$ cat config.mk
export PLATFORM = asap7
export DESIGN_NAME = call_scheduler_flat
export DESIGN_NICKNAME = d
export VERILOG_FILES = /design/src/rtl/call_scheduler_pkg.sv /design/src/rtl/call_scheduler_if.sv /design/src/rtl/call_scheduler_scan_select.sv /design/src/rtl/call_scheduler.sv /design/src/flat_wrapper.sv
export SDC_FILE = /design/constraint.sdc
export NUM_CORES = 1
export LEC_CHECK = 0
export ABC_AREA = 1
export BUFFER_PORTS_ARGS = -buffer_cell BUFx2_ASAP7_75t_R
export CAP_MARGIN = 0
export CORE_ASPECT_RATIO = 0.75
export CORE_MARGIN = 1
export CORE_UTILIZATION = 53
export CORNER = TC
export DETAILED_ROUTE_END_ITERATION = 6
export HOLD_SLACK_MARGIN = 10.0
export PLACE_DENSITY = 0.74
export SETUP_SLACK_MARGIN = 50.0
export SLEW_MARGIN = 20
export SYNTH_ARGS = -nofsm -noshare
export SYNTH_HDL_FRONTEND = slang
export SYNTH_SLANG_ARGS = --single-unit
$ cat constraint.sdc
# times in ps, capacitances in fF
create_clock -name clk -period 330 [get_ports clk]
set_clock_uncertainty 20 [all_clocks]
set_input_delay 33 -clock clk [delete_from_list [all_inputs] [get_ports clk]]
set_output_delay 33 -clock clk [all_outputs]
set_load 2 [all_outputs]
$ cat src/rtl/call_scheduler_pkg.sv
// Shared floor encodings, FSM state type and helpers for the cabin call scheduler.
package call_scheduler_pkg;

    localparam int unsigned FLOOR_W = 2;
    localparam int unsigned NUM_FLOORS = 3;

    localparam logic [FLOOR_W-1:0] FLOOR1    = 2'b00;
    localparam logic [FLOOR_W-1:0] FLOOR2    = 2'b01;
    localparam logic [FLOOR_W-1:0] FLOOR3    = 2'b10;
    localparam logic [FLOOR_W-1:0] FLOOR_BAD = 2'b11;

    typedef enum logic [2:0] {
        ST_IDLE     = 3'd0,
        ST_DISPATCH = 3'd1,
        ST_TRAVEL   = 3'd2,
        ST_DWELL    = 3'd3,
        ST_HALT     = 3'd4
    } state_e;

    // One-hot floor mask; the illegal encoding maps to an empty mask.
    function automatic logic [NUM_FLOORS-1:0] floor_onehot(input logic [FLOOR_W-1:0] f);
        return NUM_FLOORS'(1) << f;
    endfunction

endpackage

$ cat src/rtl/call_scheduler_if.sv
// Goal/door handshake between the call scheduler and the movement datapath.
interface call_scheduler_if;
    import call_scheduler_pkg::*;

    logic [FLOOR_W-1:0] cur_floor;
    logic               moving;
    logic [FLOOR_W-1:0] goal_floor;
    logic               goal_valid;
    logic               dir_up;
    logic               door_open;

    modport master (
        input  cur_floor,
        input  moving,
        output goal_floor,
        output goal_valid,
        output dir_up,
        output door_open
    );

    modport slave (
        output cur_floor,
        output moving,
        input  goal_floor,
        input  goal_valid,
        input  dir_up,
        input  door_open
    );

endinterface

$ cat src/rtl/call_scheduler_scan_select.sv
// SCAN goal picker: current floor first, then nearest ahead in the sweep, else nearest behind.
module call_scheduler_scan_select
    import call_scheduler_pkg::*;
(
    input  logic [NUM_FLOORS-1:0] pending,
    input  logic [FLOOR_W-1:0]    cur_floor,
    input  logic                  dir_up,
    output logic [FLOOR_W-1:0]    goal,
    output logic                  has_goal
);

    logic                above_ok;
    logic [FLOOR_W-1:0]  above_goal;
    logic                below_ok;
    logic [FLOOR_W-1:0]  below_goal;
    logic                here_ok;

    // Nearest pending floor strictly above and strictly below the car.
    always_comb begin
        above_ok   = 1'b0;
        above_goal = cur_floor;
        below_ok   = 1'b0;
        below_goal = cur_floor;
        here_ok    = |(pending & floor_onehot(cur_floor));

        case (cur_floor)
            FLOOR1: begin
                if (pending[1]) begin
                    above_ok   = 1'b1;
                    above_goal = FLOOR2;
                end else if (pending[2]) begin
                    above_ok   = 1'b1;
                    above_goal = FLOOR3;
                end
            end
            FLOOR2: begin
                if (pending[2]) begin
                    above_ok   = 1'b1;
                    above_goal = FLOOR3;
                end
                if (pending[0]) begin
                    below_ok   = 1'b1;
                    below_goal = FLOOR1;
                end
            end
            FLOOR3: begin
                if (pending[1]) begin
                    below_ok   = 1'b1;
                    below_goal = FLOOR2;
                end else if (pending[0]) begin
                    below_ok   = 1'b1;
                    below_goal = FLOOR1;
                end
            end
            default: begin
                above_ok = 1'b0;
                below_ok = 1'b0;
            end
        endcase
    end

    always_comb begin
        goal     = cur_floor;
        has_goal = 1'b0;
        if (here_ok) begin
            has_goal = 1'b1;
        end else if (dir_up) begin
            if (above_ok) begin
                goal     = above_goal;
                has_goal = 1'b1;
            end else if (below_ok) begin
                goal     = below_goal;
                has_goal = 1'b1;
            end
        end else begin
            if (below_ok) begin
                goal     = below_goal;
                has_goal = 1'b1;
            end else if (above_ok) begin
                goal     = above_goal;
                has_goal = 1'b1;
            end
        end
    end

endmodule

$ cat src/rtl/call_scheduler.sv
// Cabin call scheduler: latches button calls, dispatches SCAN goals to the datapath,
// times door dwell, and halts on SOS, travel timeout or an illegal floor code.
module call_scheduler
    import call_scheduler_pkg::*;
#(
    parameter int unsigned DWELL_CYCLES   = 4,
    parameter int unsigned TRAVEL_TIMEOUT = 64
) (
    input  logic             clk,
    input  logic             button_reset,
    input  logic             button1,
    input  logic             button2,
    input  logic             button3,
    input  logic             sos_mode,
    input  logic             weight_limit_exceeded,
    output logic             led1,
    output logic             led2,
    output logic             led3,
    output logic             fault,
    call_scheduler_if.master dp
);

    localparam int unsigned DWELL_W  = $clog2(DWELL_CYCLES + 1);
    localparam int unsigned TRAVEL_W = $clog2(TRAVEL_TIMEOUT + 1);
    localparam logic [DWELL_W-1:0]  DWELL_LOAD   = DWELL_W'(DWELL_CYCLES);
    localparam logic [TRAVEL_W-1:0] TRAVEL_LIMIT = TRAVEL_W'(TRAVEL_TIMEOUT);

    state_e                state_q, state_d;
    logic [NUM_FLOORS-1:0] pending_q, pending_d;
    logic [NUM_FLOORS-1:0] btn_prev_q, btn_prev_d;
    logic [FLOOR_W-1:0]    goal_floor_q, goal_floor_d;
    logic                  goal_valid_q, goal_valid_d;
    logic                  dir_up_q, dir_up_d;
    logic                  door_open_q, door_open_d;
    logic                  fault_q, fault_d;
    logic [DWELL_W-1:0]    dwell_q, dwell_d;
    logic [TRAVEL_W-1:0]   travel_q, travel_d;

    logic [NUM_FLOORS-1:0] buttons_c;
    logic [NUM_FLOORS-1:0] rise_c;
    logic [NUM_FLOORS-1:0] cur_oh_c;
    logic [NUM_FLOORS-1:0] set_mask_c;
    logic [NUM_FLOORS-1:0] clr_mask_c;
    logic [TRAVEL_W-1:0]   travel_inc_c;
    logic                  arrived_c;
    logic                  timeout_c;
    logic                  fault_hit_c;
    logic                  normal_c;
    logic [FLOOR_W-1:0]    sel_goal_c;
    logic                  sel_has_goal_c;

    call_scheduler_scan_select u_scan (
        .pending   (pending_q),
        .cur_floor (dp.cur_floor),
        .dir_up    (dir_up_q),
        .goal      (sel_goal_c),
        .has_goal  (sel_has_goal_c)
    );

    // Edge detection, arrival/timeout qualifiers and the pending-call set.
    always_comb begin
        buttons_c    = {button3, button2, button1};
        rise_c       = buttons_c & ~btn_prev_q;
        btn_prev_d   = buttons_c;
        cur_oh_c     = floor_onehot(dp.cur_floor);
        travel_inc_c = (travel_q == TRAVEL_LIMIT) ? travel_q : travel_q + TRAVEL_W'(1);
        arrived_c    = (state_q == ST_TRAVEL) && (dp.cur_floor == goal_floor_q) && !dp.moving;
        timeout_c    = (state_q == ST_TRAVEL) && (travel_inc_c >= TRAVEL_LIMIT);
        fault_hit_c  = (dp.cur_floor == FLOOR_BAD) || timeout_c;
        normal_c     = !fault_q && !fault_hit_c && !sos_mode;

        set_mask_c = rise_c;
        if (state_q == ST_DWELL) begin
            set_mask_c = rise_c & ~cur_oh_c;
        end
        clr_mask_c = '0;
        if (normal_c && arrived_c) begin
            clr_mask_c = floor_onehot(goal_floor_q);
        end
        pending_d = (pending_q | set_mask_c) & ~clr_mask_c;
    end

    // Next-state and registered-output logic; fault outranks SOS, SOS outranks normal flow.
    always_comb begin
        state_d      = state_q;
        goal_floor_d = goal_floor_q;
        goal_valid_d = goal_valid_q;
        dir_up_d     = dir_up_q;
        door_open_d  = door_open_q;
        fault_d      = fault_q;
        dwell_d      = dwell_q;
        travel_d     = travel_q;

        if (fault_q || fault_hit_c) begin
            fault_d      = 1'b1;
            state_d      = ST_HALT;
            goal_valid_d = 1'b0;
            door_open_d  = 1'b0;
        end else if (sos_mode) begin
            state_d      = ST_HALT;
            goal_valid_d = 1'b0;
            door_open_d  = 1'b0;
        end else begin
            case (state_q)
                ST_IDLE: begin
                    goal_valid_d = 1'b0;
                    door_open_d  = 1'b0;
                    if (|pending_q) begin
                        state_d = ST_DISPATCH;
                    end
                end
                ST_DISPATCH: begin
                    if (sel_has_goal_c) begin
                        goal_floor_d = sel_goal_c;
                        goal_valid_d = 1'b1;
                        travel_d     = '0;
                        state_d      = ST_TRAVEL;
                        if (sel_goal_c > dp.cur_floor) begin
                            dir_up_d = 1'b1;
                        end else if (sel_goal_c < dp.cur_floor) begin
                            dir_up_d = 1'b0;
                        end
                    end else begin
                        goal_valid_d = 1'b0;
                        state_d      = ST_IDLE;
                    end
                end
                ST_TRAVEL: begin
                    travel_d = travel_inc_c;
                    if (arrived_c) begin
                        goal_valid_d = 1'b0;
                        door_open_d  = 1'b1;
                        dwell_d      = DWELL_LOAD;
                        state_d      = ST_DWELL;
                    end
                end
                ST_DWELL: begin
                    door_open_d = 1'b1;
                    // Overload or a fresh press at this floor keeps the door open a full dwell.
                    if (weight_limit_exceeded || |(rise_c & cur_oh_c)) begin
                        dwell_d = DWELL_LOAD;
                    end else if (dwell_q <= DWELL_W'(1)) begin
                        door_open_d = 1'b0;
                        dwell_d     = '0;
                        state_d     = (|pending_d) ? ST_DISPATCH : ST_IDLE;
                    end else begin
                        dwell_d = dwell_q - DWELL_W'(1);
                    end
                end
                ST_HALT: begin
                    goal_valid_d = 1'b0;
                    door_open_d  = 1'b0;
                    state_d      = (|pending_q) ? ST_DISPATCH : ST_IDLE;
                end
                default: begin
                    goal_valid_d = 1'b0;
                    door_open_d  = 1'b0;
                    state_d      = ST_IDLE;
                end
            endcase
        end
    end

    always_ff @(posedge clk) begin
        if (button_reset) begin
            state_q      <= ST_IDLE;
            pending_q    <= '0;
            btn_prev_q   <= {button3, button2, button1};
            goal_floor_q <= FLOOR1;
            goal_valid_q <= 1'b0;
            dir_up_q     <= 1'b1;
            door_open_q  <= 1'b0;
            fault_q      <= 1'b0;
            dwell_q      <= '0;
            travel_q     <= '0;
        end else begin
            state_q      <= state_d;
            pending_q    <= pending_d;
            btn_prev_q   <= btn_prev_d;
            goal_floor_q <= goal_floor_d;
            goal_valid_q <= goal_valid_d;
            dir_up_q     <= dir_up_d;
            door_open_q  <= door_open_d;
            fault_q      <= fault_d;
            dwell_q      <= dwell_d;
            travel_q     <= travel_d;
        end
    end

    assign led1          = pending_q[0];
    assign led2          = pending_q[1];
    assign led3          = pending_q[2];
    assign fault         = fault_q;
    assign dp.goal_floor = goal_floor_q;
    assign dp.goal_valid = goal_valid_q;
    assign dp.dir_up     = dir_up_q;
    assign dp.door_open  = door_open_q;

endmodule

$ cat src/flat_wrapper.sv
// flat-port wrapper written by rule: the top's interface ports become plain ports
module call_scheduler_flat import call_scheduler_pkg::*;
#(
    parameter int unsigned DWELL_CYCLES   = 4,
    parameter int unsigned TRAVEL_TIMEOUT = 64
)
  (clk, button_reset, button1, button2, button3, sos_mode, weight_limit_exceeded, led1, led2, led3, fault, dp_cur_floor, dp_moving, dp_goal_floor, dp_goal_valid, dp_dir_up, dp_door_open);
  call_scheduler_if dp_i ();
  input  logic clk;
  input  logic button_reset;
  input  logic button1;
  input  logic button2;
  input  logic button3;
  input  logic sos_mode;
  input  logic weight_limit_exceeded;
  output logic led1;
  output logic led2;
  output logic led3;
  output logic fault;
  input wire logic [$bits(dp_i.cur_floor)-1:0] dp_cur_floor;
  input wire logic [$bits(dp_i.moving)-1:0] dp_moving;
  output wire logic [$bits(dp_i.goal_floor)-1:0] dp_goal_floor;
  output wire logic [$bits(dp_i.goal_valid)-1:0] dp_goal_valid;
  output wire logic [$bits(dp_i.dir_up)-1:0] dp_dir_up;
  output wire logic [$bits(dp_i.door_open)-1:0] dp_door_open;
  assign dp_i.cur_floor = dp_cur_floor;
  assign dp_i.moving = dp_moving;
  assign dp_goal_floor = dp_i.goal_floor;
  assign dp_goal_valid = dp_i.goal_valid;
  assign dp_dir_up = dp_i.dir_up;
  assign dp_door_open = dp_i.door_open;
  call_scheduler #(.DWELL_CYCLES(DWELL_CYCLES), .TRAVEL_TIMEOUT(TRAVEL_TIMEOUT)) u_core (.clk(clk), .button_reset(button_reset), .button1(button1), .button2(button2), .button3(button3), .sos_mode(sos_mode), .weight_limit_exceeded(weight_limit_exceeded), .led1(led1), .led2(led2), .led3(led3), .fault(fault), .dp(dp_i));
endmodule
# Yosys cells after proc, flatten, opt, wreduce, memory -nomap -nowiden
# Cells that the tools add are included.
# word_totals
elab_cells	133
inputBits	10
register_bits	25
out_inout_bits	9
# classes
magnitude_cmp	4
shift	2
n_eq_ne	18
n_mux	52
add_sub_neg	2
bitwise_logic	13
reduce_logical	31
# op_table
operator	count
3-bit two-way mux	11
2-bit two-way mux	11
4-bit AND reduction	5
1-bit two-way mux	19
3-bit AND	5
3-bit case mux with 5 select lines	1
3-bit OR reduction	5
7-bit two-way mux	2
7-bit case mux with 2 select lines	1
3-bit inverter	3
4-bit inequality test (second input constant)	2
2-bit case mux with 2 select lines	2
7-bit by 1-bit adder with 7-bit output (second input constant)	1
7-bit == test (second input constant)	1
7-bit greater-or-equal comparator (second input constant)	1
3-bit by 2-bit == test with 1-bit output (second input constant)	2
1-bit logical AND	6
2-bit by 1-bit inequality test with 1-bit output (second input constant)	3
1-bit case mux with 3 select lines	2
3-bit case mux with 2 select lines	1
2-bit nonzero test	3
1-bit by 2-bit left shift with 3-bit output (first input constant)	2
5-bit AND reduction	1
2-bit == test (second input constant)	2
19 further kinds	30

# Depth between registers and ports, before layout
# Gate-level depths: netlist of run 1.
# depth
depth_word	19
depth_mapped	11
ltp_nobuf	10

# Modules after synthesis
# A second synthesis of run 1 with hierarchy kept.
# unflattened
hier_cells	221
area_unflattened_um2	25.500
# modules_own_cells
mod	area_each_um2	cells_each	n_inst
call_scheduler	21.535	185	1
call_scheduler_scan_select	3.966	36	1

# Worst setup path before layout of run 1
# OpenSTA, ideal clock, no wires.
# synth_timing
path_type	register -> register
startpoint	reg u_core.travel_q[0]
endpoint	reg u_core.travel_q[2]
t_arrival_ps	279.4
stages_incl_launch_ff	11
slack_ps	10.4
t_required_ps	289.9
path_cell_list	DFFHQNx1 -> NOR2x2 -> NAND2x2 -> NOR2x2 -> AOI21x1 -> AOI21x1 -> NAND2x2 -> NOR2x2 -> NAND2x2 -> OR2x2 -> AND3x2
# synth_via
elab_chain_cells	8
elab_cells_between_ends	10
cone_classes	1 x add/sub; 1 x order compare; 1 x eq/ne; 2 x mux; 1 x bitwise; 4 x reduce/logical
# synth_rtl
element	line	rtl
start: declaration	call_scheduler.sv:37	logic [TRAVEL_W-1:0] travel_q, travel_d;
start signal: assignment	call_scheduler.sv:186	travel_q <= travel_d;
7-bit by 1-bit adder with 7-bit output or 7-bit == test (tied branches)	call_scheduler.sv:66	travel_inc_c = (travel_q == TRAVEL_LIMIT) ? travel_q : travel_q + TRAVEL_W'(1);
7-bit two-way mux (*)	call_scheduler.sv:66	
7-bit greater-or-equal comparator	call_scheduler.sv:68	timeout_c = (state_q == ST_TRAVEL) && (travel_inc_c >= TRAVEL_LIMIT);
1-bit logical AND	call_scheduler.sv:68	
1-bit logical OR	call_scheduler.sv:69	fault_hit_c = (dp.cur_floor == FLOOR_BAD) || timeout_c;
1-bit logical OR	call_scheduler.sv:94	if (fault_q || fault_hit_c) begin
1-bit inverter (no line)	-	
4-bit AND reduction (no line)	-	
# Mark *: on every way between the ends. The rest lies on a longest branch, timed or not.
# A chain may end at the register's enable or synchronous reset.

# Worst setup path in the final report of run 1
# Ends and elaborated chain as after synthesis.

==> impl_results.md, run 1 <==
* DR iter-0 viols at 30
* Mean Syn Cell Area at approximately 0.12 um2
* DR pass1 iterations at 2
* Layout cell share with drive strength beyond 1 at 0.445
* Commonest non-fill, non-tap cell in the layout: BUFx2
* Root buffer cell: BUFx2
* Via count at roughly 1,900
* Syn Nets at approximately 210
* Synth warn at 1
* Netlist area before placement at between 20 and 25 um2
* Final worst-path cycle share at 0.932
* Worst Max-Slew Pin Slew at around 57 ps
* Register area share after synthesis at 0.307
* Initial Util at 0.546
* Layout area overhead at 27.3%
* Worst slew margin at 0.823
* Post-DP HPWL at 330 um
* Post-synth cell types at 32
* Hold WC Path Type: input port to register
* Nets at 274
* Number of global-route vias before repair at between 1,500 and 2,000
* Max Buffers Root-to-Sink at 2
* Max-cap check violation count at 0
* Die X at 9.73 um
* DR WL/cell at around 1.5 um
* #FFs+latches synth at 25
* Multi-input gate area at ~15 um2
* Core region area at around 43 um2
* Global-route wire length before repair at approximately 770 um
* Prevailing post-synth register cell: DFFHQNx1
* Gr ovfl total at 0
* Placed Instances at between 200 and 300
* Largest net degree at the start of global routing at 15
* Hold_ws at ~17 ps
* Reg clk slew, reported paths at 46 ps
* Num CTS Buffers at 3
* VDD IR max at between 2 and 2.5 mV
* Fill count at 229
* Vias per cell at 6.07
* Worst path required time at roughly 350 ps
* Non-Filler Instances at 305
* Setup TNS at 0 ps
* Slew Viols, Final at 0
* Num Clock Sinks at 25
* RSZ-0062 raised after global routing: yes
* LEAKAGE at 28.4 nW
* Setup CP Type: register to register
* Tot GR Track Use at 0.0790
* Area of the die at 75.8 um2
* Gate Count Post-Synth at roughly 200
* H-tree levels at 1
* Drt drc at 0
* Ports at 19
* Post-route ant nets at 0
* Outcome: finished, final reports clean
* Endpoints failing hold at 0
* Diodes inserted at 0
* I/O Buffers at 18
* Latest clock arrival within the worst-skew pair at approximately 52 ps
* FFs w/ async S/R, synth at 0
* Critical Path Fanout Max at 5
* CP Launch Type: register
* CP endpoint kind: register
* Final min period at between 300 and 400 ps
* DRT Wirelength at approximately 470 um
* CTS tree: done
* Cell Rows at 21
* Fmax at between 3000 and 4000 MHz
* Sequential cell area at 7.29 um2
* Power Density at 6240 mW/mm2
* CP Data Arrival Time at 332 ps
* Commonest cells after routing, fill and taps aside: 37 x BUFx2, 28 x INVx1, 25 x DFFHQNx1, 24 x NAND2x1, 24 x BUFx3
* Die height at between 7 and 8 um
* # setup viols final at 0
* GP Congestion at about 0.52
[state kept, by name, summed over array words and instances, names as in the netlist]
register              flops
u_core.travel_q           7
u_core.fault              1
u_core.dwell_q            3
u_core.pending_q          3
u_core.dp.goal_valid      1
u_core.dp.door_open       1
u_core.btn_prev_q         3
u_core.dp.goal_floor      2
u_core.dp.dir_up          1
u_core.state_q            3
[per-stage QoR]
step                setup slack [ps]   util  power, mW  cell area (um2)
finish                          22.5  0.695      0.188             30.2
floorplan                       12.2      -      0.126             23.8
global placement                9.02  0.606      0.131             26.3
CTS                             22.1  0.684      0.187             29.7
detailed placement              2.40  0.606      0.132             26.3
global route                    11.3  0.695      0.194             30.2
[critical path: stages, from the launching register on]
cell      delay [ps]
DFFHQNx1          69
NOR2x2            20
NAND2x2           22
NOR2x2            14
AOI21x1           14
AOI21x1           21
NAND2x2           29
NOR2x2            26
NAND2x2           18
OR2x2             21
AND3x2            25
[logic make-up (layout without fill, tap and decap cells)]
group,Yosys count,after routing,synth area share
AOI/OAI and AO/OA,48,48,0.226
and+or+nand+nor,87,88,0.361
buffers and inverters,40,99,0.0860
xor gates and xnor gates,3,3,0.0203
DFF,25,25,0.307
[path summary, 6_finish.rpt]
check | cells past startpoint | start | slack [ps] | end
worst max-delay path | 10 | u_core.travel_q[0] | 22 | u_core.travel_q[2]
worst min-delay path | 4 | sos_mode | 17 | u_core.state_q[2]
worst max register to register | 10 | u_core.travel_q[0] | 22 | u_core.travel_q[2]
worst min register to register | 1 | u_core.dp.door_open | 37 | u_core.dp.door_open
[Yosys cell counts, types with 2 or more instances]
| cell type | number | share of area |
|---|---|---|
| AND2x2 | 13 | 0.048 |
| AND3x1 | 8 | 0.030 |
| AND3x2 | 2 | 0.0086 |
| AO21x1 | 12 | 0.044 |
| AO32x1 | 2 | 0.0098 |
| AOI211x1 | 3 | 0.022 |
| AOI21x1 | 14 | 0.069 |
| DFFHQNx1 | 25 | 0.31 |
| INVx1 | 33 | 0.061 |
| INVx2 | 3 | 0.0074 |
| NAND2x1 | 23 | 0.085 |
| NAND2x2 | 4 | 0.025 |
| NAND3x1 | 3 | 0.020 |
| NOR2x1 | 16 | 0.059 |
| NOR2x2 | 5 | 0.031 |
| OA21x2 | 7 | 0.030 |
| OAI21x1 | 6 | 0.030 |
| OR3x1 | 7 | 0.026 |
| OR4x2 | 2 | 0.0098 |
| XOR2x2 | 3 | 0.020 |
[where the power goes]
part	switching (mW)	internal, mW	total (mW)
Sequential	0.00184	0.0907	0.0926
Clock	0.0282	0.0221	0.0503
Combinational	0.0246	0.0209	0.0455
Total	0.0546	0.134	0.188
[routing by layer]
layer  track usage  vias to the layer above  wire length, um
M7               0                        -                0
M6               0                        0                0
M5          0.0164                        0               10
M4          0.0237                       14               35
M3           0.158                       80              217
M2           0.184                      984              204
M1               -                      773                -
[area by class of cell]
cell class | instances | area share
multi-input combinational | 139 | 0.494
sequential | 25 | 0.241
timing repair buffer | 58 | 0.152
inverter | 37 | 0.0584
tap | 42 | 0.0406
clock buffer | 4 | 0.0140
[timing repair]
| action | 4_1_cts | 5_1_grt |
|---|---|---|
| resized for setup | 5 | 4 |
| hold endpoints to repair | 11 | 0 |
| pin swaps | 16 | 8 |
| hold buffers | 16 | 0 |
| setup endpoints to repair | 17 | 19 |
| cloned | 1 | 0 |
| setup buffers | 17 | 3 |
No activity file was read; power rests on OpenSTA's default activity.
==> run 2, diff against run 1 <==
- CELL_PAD_IN_SITES_DETAIL_PLACEMENT: unset -> 1
- CELL_PAD_IN_SITES_GLOBAL_PLACEMENT: unset -> 2
- CORE_UTILIZATION: 53 -> 34
- PLACE_DENSITY: 0.74 -> 0.75
==> run 2 against run 1 <==
  * Clock power grew 2%
  * Power down 0.33%
  * Cell count increased by 2.6%
  * Hold slack lost 5.4 ps
  * Largest power group unchanged
==> impl_results.md, run 2 (same netlist as run 1, synthesis figures left out) <==
* Final min period at 303 ps (-4.48 ps)
* Cell Rows at 26 (+24%)
* Num CTS Buffers at 3 (unchanged)
* Num Clock Sinks at 25 (unchanged)
* Final WS setup at 27.0 ps (+4.48 ps)
* Max-cap check violation count at 0 (unchanged)
* Diodes inserted at 0 (unchanged)
* Multi-input gate area at 14.9 um2 (+0.20%)
* Sequential cell area at 7.29 um2 (unchanged)
* H-tree levels at 1 (unchanged)
* Hold WC Path Type: input port to register
* Max Buffers Root-to-Sink at 2 (unchanged)
* Layout area overhead at 28.3%
* I/O Buffers at 18 (unchanged)
* CTS tree: done
* VDD IR max at 1.45 mV (-36%)
* Worst slew margin at 0.812 (-0.0108)
* Layout cell share with drive strength beyond 1 at 0.444 (about the same)
* Post-DP HPWL at 367 um (+11%)
* Register-to-Register Path Depth at 10 (unchanged)
* Ports at 19 (unchanged)
* Endpoints failing hold at 0 (unchanged)
* Fill count at 475 (+110%)
* Final worst-path cycle share at 0.918 (-0.0136)
* Gr ovfl total at 0 (unchanged)
* Outcome: finished, final reports clean
* Tot GR Track Use at 0.0587 (-0.0202)
* M2 Track Usage GR at 0.150 (-0.0341)
* # setup viols final at 0 (unchanged)
* Area of the die at 108 um2 (+42%)
* Vias per cell at 5.81 (-4.3%)
* Power Density at 6170 mW/mm2 (-1.1%)
* Placed Area at 26.7 um2 (+1.4%)
* Number of flip-flops in the largest register at 7 (unchanged)
* Reg-to-Reg Start: u_core.travel_q[1]
* Post-route ant nets at 0 (unchanged)
* Setup CP Type: register to register
* Commonest non-fill, non-tap cell in the layout: BUFx2
* Drt drc at 0 (unchanged)
* CP endpoint kind: register
* DRT Wirelength at 495 um (+5.8%)
* RSZ-0062 raised after global routing: yes
* DR pass1 iterations at 3 (+1)
* Fmax at 3300 MHz (+1.5%)
* CP Launch Type: register
* M3 Use GR at 0.105 (-0.0532)
* DR iter-0 viols at 31 (+3.3%)
* Reg2Reg Capture Point: u_core.travel_q[2]
* Global-route wire length before repair at 815 um (+6.1%)
* LEAKAGE at 28.6 nW (+0.82%)
* Nets at 272 (-0.73%)
* CP Data Arrival Time at 326 ps (-5 ps)
* Worst path required time at 353 ps (about the same)
* Die height at 9.23 um (+18%)
* Reg clk slew, reported paths at 48 ps (+2 ps)
* Final instance area at 30.4 um2 (+0.82%)
* Worst Max-Slew Pin Slew at 60.0 ps (+3.44 ps)
* Via count at 1,818 (-1.8%)
* Core region area at 67.5 um2 (+55%)
* Critical Path Fanout Max at 6 (+1)
* Initial Util at 0.352 (-0.194)
* Crit path capture: u_core.travel_q[2]
* GP Congestion at 0.508 (-2.5%)
* Largest net degree at the start of global routing at 15 (unchanged)
* Root buffer cell: BUFx2
* Slew Viols, Final at 0 (unchanged)
* M4 Usage GRT at 0.0157 (-0.00796)
* Global routing's busiest layer: M2
* Reg2Reg Setup Slack at 27 ps (+4 ps)
* Most flops, register: u_core.travel_q
* Worst Setup SP: u_core.travel_q[1]
* Die X at 11.6 um (+20%)
* Latest clock arrival within the worst-skew pair at 53 ps (about the same)
* Number of global-route vias before repair at 1,792 (+2.4%)
* Post-Place Setup Slack at -1.44 ps (-3.84 ps)
* DR WL/cell at 1.58 um (+3.1%)
* Commonest cells after routing, fill and taps aside: 36 x BUFx2, 28 x INVx1, 25 x DFFHQNx1, 24 x BUFx3, 23 x NAND2x1
[run 2: critical path, cell delays in order, from the launching register on]
cell and delay, ps:
DFFHQNx1 69, NOR2x2 21, NAND2x2 22, NOR2x2 14, AOI21x1 15, AOI21x1 18
NAND2x2 28, NOR2x2 24, NAND2x2 18, OR2x2 21, AND3x2 25
[run 2: how the worst min path moves through the flow]
| stage | from | slack, ps | end | depth (start not counted) |
|---|---|---|---|---|
| finish | sos_mode | 11 | u_core.pending_q[1] | 5 |
| global placement | button3 | 20 | u_core.btn_prev_q[2] | 1 |
| global route | sos_mode | 13 | u_core.pending_q[1] | 5 |
| CTS | sos_mode | 11 | u_core.pending_q[1] | 5 |
| floorplan | button1 | 2 | u_core.btn_prev_q[0] | 0 |
| detailed placement | button3 | 20 | u_core.btn_prev_q[2] | 1 |
[run 2: through the flow]
step           hold slack [ps]  cells  power [mW]  TNS, ps   util
6_report                  11.5    313       0.188        0  0.451
5_1_grt                   13.3    313       0.194        0  0.451
4_1_cts                   11.1    309       0.187        0  0.439
3_5_place_dp              19.9    275       0.132    -1.44  0.396
3_3_place_gp              19.7    275       0.132        0  0.396
2_1_floorplan             2.39    203       0.126        0      -
[run 2: repair_timing]
action | CTS | global route
hold buffers | 15 | 0
setup buffers | 15 | 4
setup endpoints to repair | 17 | 19
pin swaps | 10 | 9
resized for setup | 4 | 6
endpoints found under the hold margin | 12 | 0
[run 2: final cells by class]
cell class                      count  area share
Multi-Input combinational cell    138       0.491
Clock buffer                        4      0.0139
Inverter                           37      0.0580
Sequential cell                    25       0.239
Timing Repair Buffer               57       0.148
Tap cell                           52      0.0498
[run 2: routing by layer]
metal  up-vias  wire [um]  part of all wire
M7           -          0                 0
M6           0          0                 0
M5           0         15             0.030
M4          16         23             0.046
M3          57        218              0.44
M2         977        238              0.48
M1         768          -                 -
[run 2: where the power goes]
part / internal, mW / switching [mW]
Clock: 0.0222 / 0.0292
Combinational: 0.0197 / 0.0241
Sequential: 0.0907 / 0.00185
==> run 3, diff against run 2 <==
- CORE_UTILIZATION: 34 -> 35
- CTS_BUF_LIST: unset -> BUFx4_ASAP7_75t_R
- PLACE_DENSITY: 0.75 -> 0.76
==> run 3 against run 2 <==
  * Clock power down 12%
  * Non-clock buffer count down 5
  * Via count down 1.5%
  * Largest cell class unchanged
  * Highest routed layer unchanged
==> impl_results.md, run 3 (same netlist as run 1, synthesis figures left out) <==
* Outcome: finished, final reports clean
* Worst slew margin at 0.822 (+0.00992)
* Num CTS Buffers at 3 (unchanged)
* Number of flip-flops in the largest register at 7 (unchanged)
* Most flops, register: u_core.travel_q
* # setup viols final at 0 (unchanged)
* Sequential power share at 0.516 (+0.023)
* Die height at 9.13 um (-1.1%)
* Area of the die at 105 um2 (-2.3%)
* Commonest non-fill, non-tap cell in the layout: BUFx2
* Latest clock arrival within the worst-skew pair at 55 ps (+2 ps)
* Root buffer cell: BUFx4
* Post-route ant nets at 0 (unchanged)
* CP Data Arrival Time at 324 ps (-2 ps)
* Critical path's slowest cell: DFFHQNx1
* NetSw at 53.3 uW (-3.5%)
* I/O Buffers at 18 (unchanged)
* RSZ-0062 raised after global routing: yes
* Ports at 19 (unchanged)
* LEAKAGE at 27.9 nW (-2.6%)
* GP Congestion at 0.510 (+0.51%)
* Final instance area at 29.8 um2 (-2.0%)
* CP Launch Type: register
* Clock power share at 0.252 (-0.022)
* DR WL/cell at 1.59 um (+0.39%)
* Register-to-Register Path Depth at 10 (unchanged)
* Endpoints failing hold at 0 (unchanged)
* Vias per cell at 5.81 (+0.11%)
* Number of global-route vias before repair at 1,768 (-1.3%)
* DRT Wirelength at 489 um (-1.2%)
* Diodes inserted at 0 (unchanged)
* DR iter-0 viols at 53 (+71%)
* Layout cell share with drive strength beyond 1 at 0.434 (-0.0109)
* Global-route wire length before repair at 827 um (+1.5%)
* Worst-path cell chain: NOR2x2, NAND2x2, NOR2x2, AOI21x1, AOI21x1, NAND2x2, NOR2x2, NAND2x2, OR2x2, AND3x2
* Largest net degree at the start of global routing at 15 (unchanged)
* Worst path required time at 353 ps (about the same)
* Cell Rows at 26 (unchanged)
* Worst Hold Path Cells at 5 (unchanged)
* Setup CP Type: register to register
* Post-DP HPWL at 371 um (+1.1%)
* CP endpoint kind: register
* DR pass1 iterations at 2 (-1)
* Max-cap check violation count at 0 (unchanged)
* Power Density at 6050 mW/mm2 (-1.9%)
* Reg clk slew, reported paths at 28 ps (-20 ps)
* Core region area at 66.3 um2 (-1.7%)
* Critical Path Fanout Max at 5 (-1)
* H-tree levels at 1 (unchanged)
* Final worst-path cycle share at 0.912 (-0.00674)
* CP max stage delay at 66 ps (-3 ps)
* Initial Util at 0.358 (+0.00603)
* Tot GR Track Use at 0.0599 (+0.00115)
* Commonest cells after routing, fill and taps aside: 33 x BUFx2, 26 x INVx1, 25 x DFFHQNx1, 22 x NAND2x1, 16 x BUFx3
* Gr ovfl total at 0 (unchanged)
* Die X at 11.5 um (-1.2%)
* Fmax at 3320 MHz (+0.74%)
* CTS tree: done
* Nets at 267 (-1.8%)
* Layout area overhead at 25.8%
* Total power at 180 uW (-3.9%)
* Slew Viols, Final at 0 (unchanged)
* Max Buffers Root-to-Sink at 2 (unchanged)
* Placed Area at 26.8 um2 (+0.33%)
* P_int at 127 uW (-4.0%)
* Worst Max-Slew Pin Slew at 56.9 ps (-3.18 ps)
* Num Clock Sinks at 25 (unchanged)
* Hold WC Path Type: input port to register
* Final min period at 301 ps (-2.22 ps)
* Via count at 1,791 (-1.5%)
* Combinational group share of total power at 0.233 (about the same)
* Drt drc at 0 (unchanged)
* VDD IR max at 1.92 mV (+32%)
* Sw Share at 0.295 (+0.00110)
[run 3: critical path, delay by kind of cell (launching register included)]
| kind | cells | cell delay, ps |
|---|---|---|
| DFF | 1 | 66 |
| and+or+nand+nor | 8 | 169 |
| AOI/OAI and AO/OA | 2 | 33 |
[run 3: timing repair]
action                                  CTS  global route
resized for setup                         5             5
setup buffers                            12             1
endpoints found under the setup margin   17            17
pin swaps                                 9             8
endpoints found under the hold margin    11             0
hold buffers                             15             0
[run 3: power by group through the flow]
stage / Clock [mW] / Sequential (mW) / Combinational, mW
floorplan: 0 / 0.0966 / 0.0298
global placement: 0 / 0.0968 / 0.0354
detailed placement: 0 / 0.0968 / 0.0354
CTS: 0.0473 / 0.0930 / 0.0410
global route: 0.0485 / 0.0932 / 0.0442
finish: 0.0454 / 0.0931 / 0.0420
[run 3: layout make-up]
class	instances	area [um2]
Clock inverter	1	0.0583
Sequential cell	25	7.29
Inverter	37	1.79
Tap cell	52	1.52
Timing Repair Buffer	52	4.24
Multi-Input combinational cell	138	14.6
Fill cell	467	36.5
Clock buffer	3	0.306
[run 3: layer usage]
metal / share of wire / wire length (um) / up-vias / GRT usage
M5: 0.035 / 17 / 0 / 0.0176
M1: - / - / 759 / -
M6: 0 / 0 / 0 / 0
M4: 0.041 / 20 / 17 / 0.0169
M7: 0 / 0 / - / 0
M3: 0.45 / 218 / 44 / 0.108
M2: 0.48 / 233 / 971 / 0.149
[run 3: final timing paths]
path	start	end	slack, ps
setup / recovery	u_core.travel_q[1]	u_core.travel_q[2]	29
hold / removal	sos_mode	u_core.pending_q[1]	16
setup reg to reg	u_core.travel_q[1]	u_core.travel_q[2]	29
hold reg to reg	u_core.dp.door_open	u_core.dp.door_open	37
[run 3: stage by stage]
step / hold slack [ps] / TNS (ps) / utilization / instances / worst slack (ps)
after floorplan: 2.39 / 0 / - / 203 / 12.2
after global placement: 19.7 / 0 / 0.404 / 276 / 5.59
after detailed placement: 19.9 / -1.02 / 0.404 / 276 / -1.02
after CTS: 14.3 / 0 / 0.446 / 307 / 30.4
after global routing: 20.6 / 0 / 0.450 / 308 / 20.0
final: 16.1 / 0 / 0.450 / 308 / 29.2
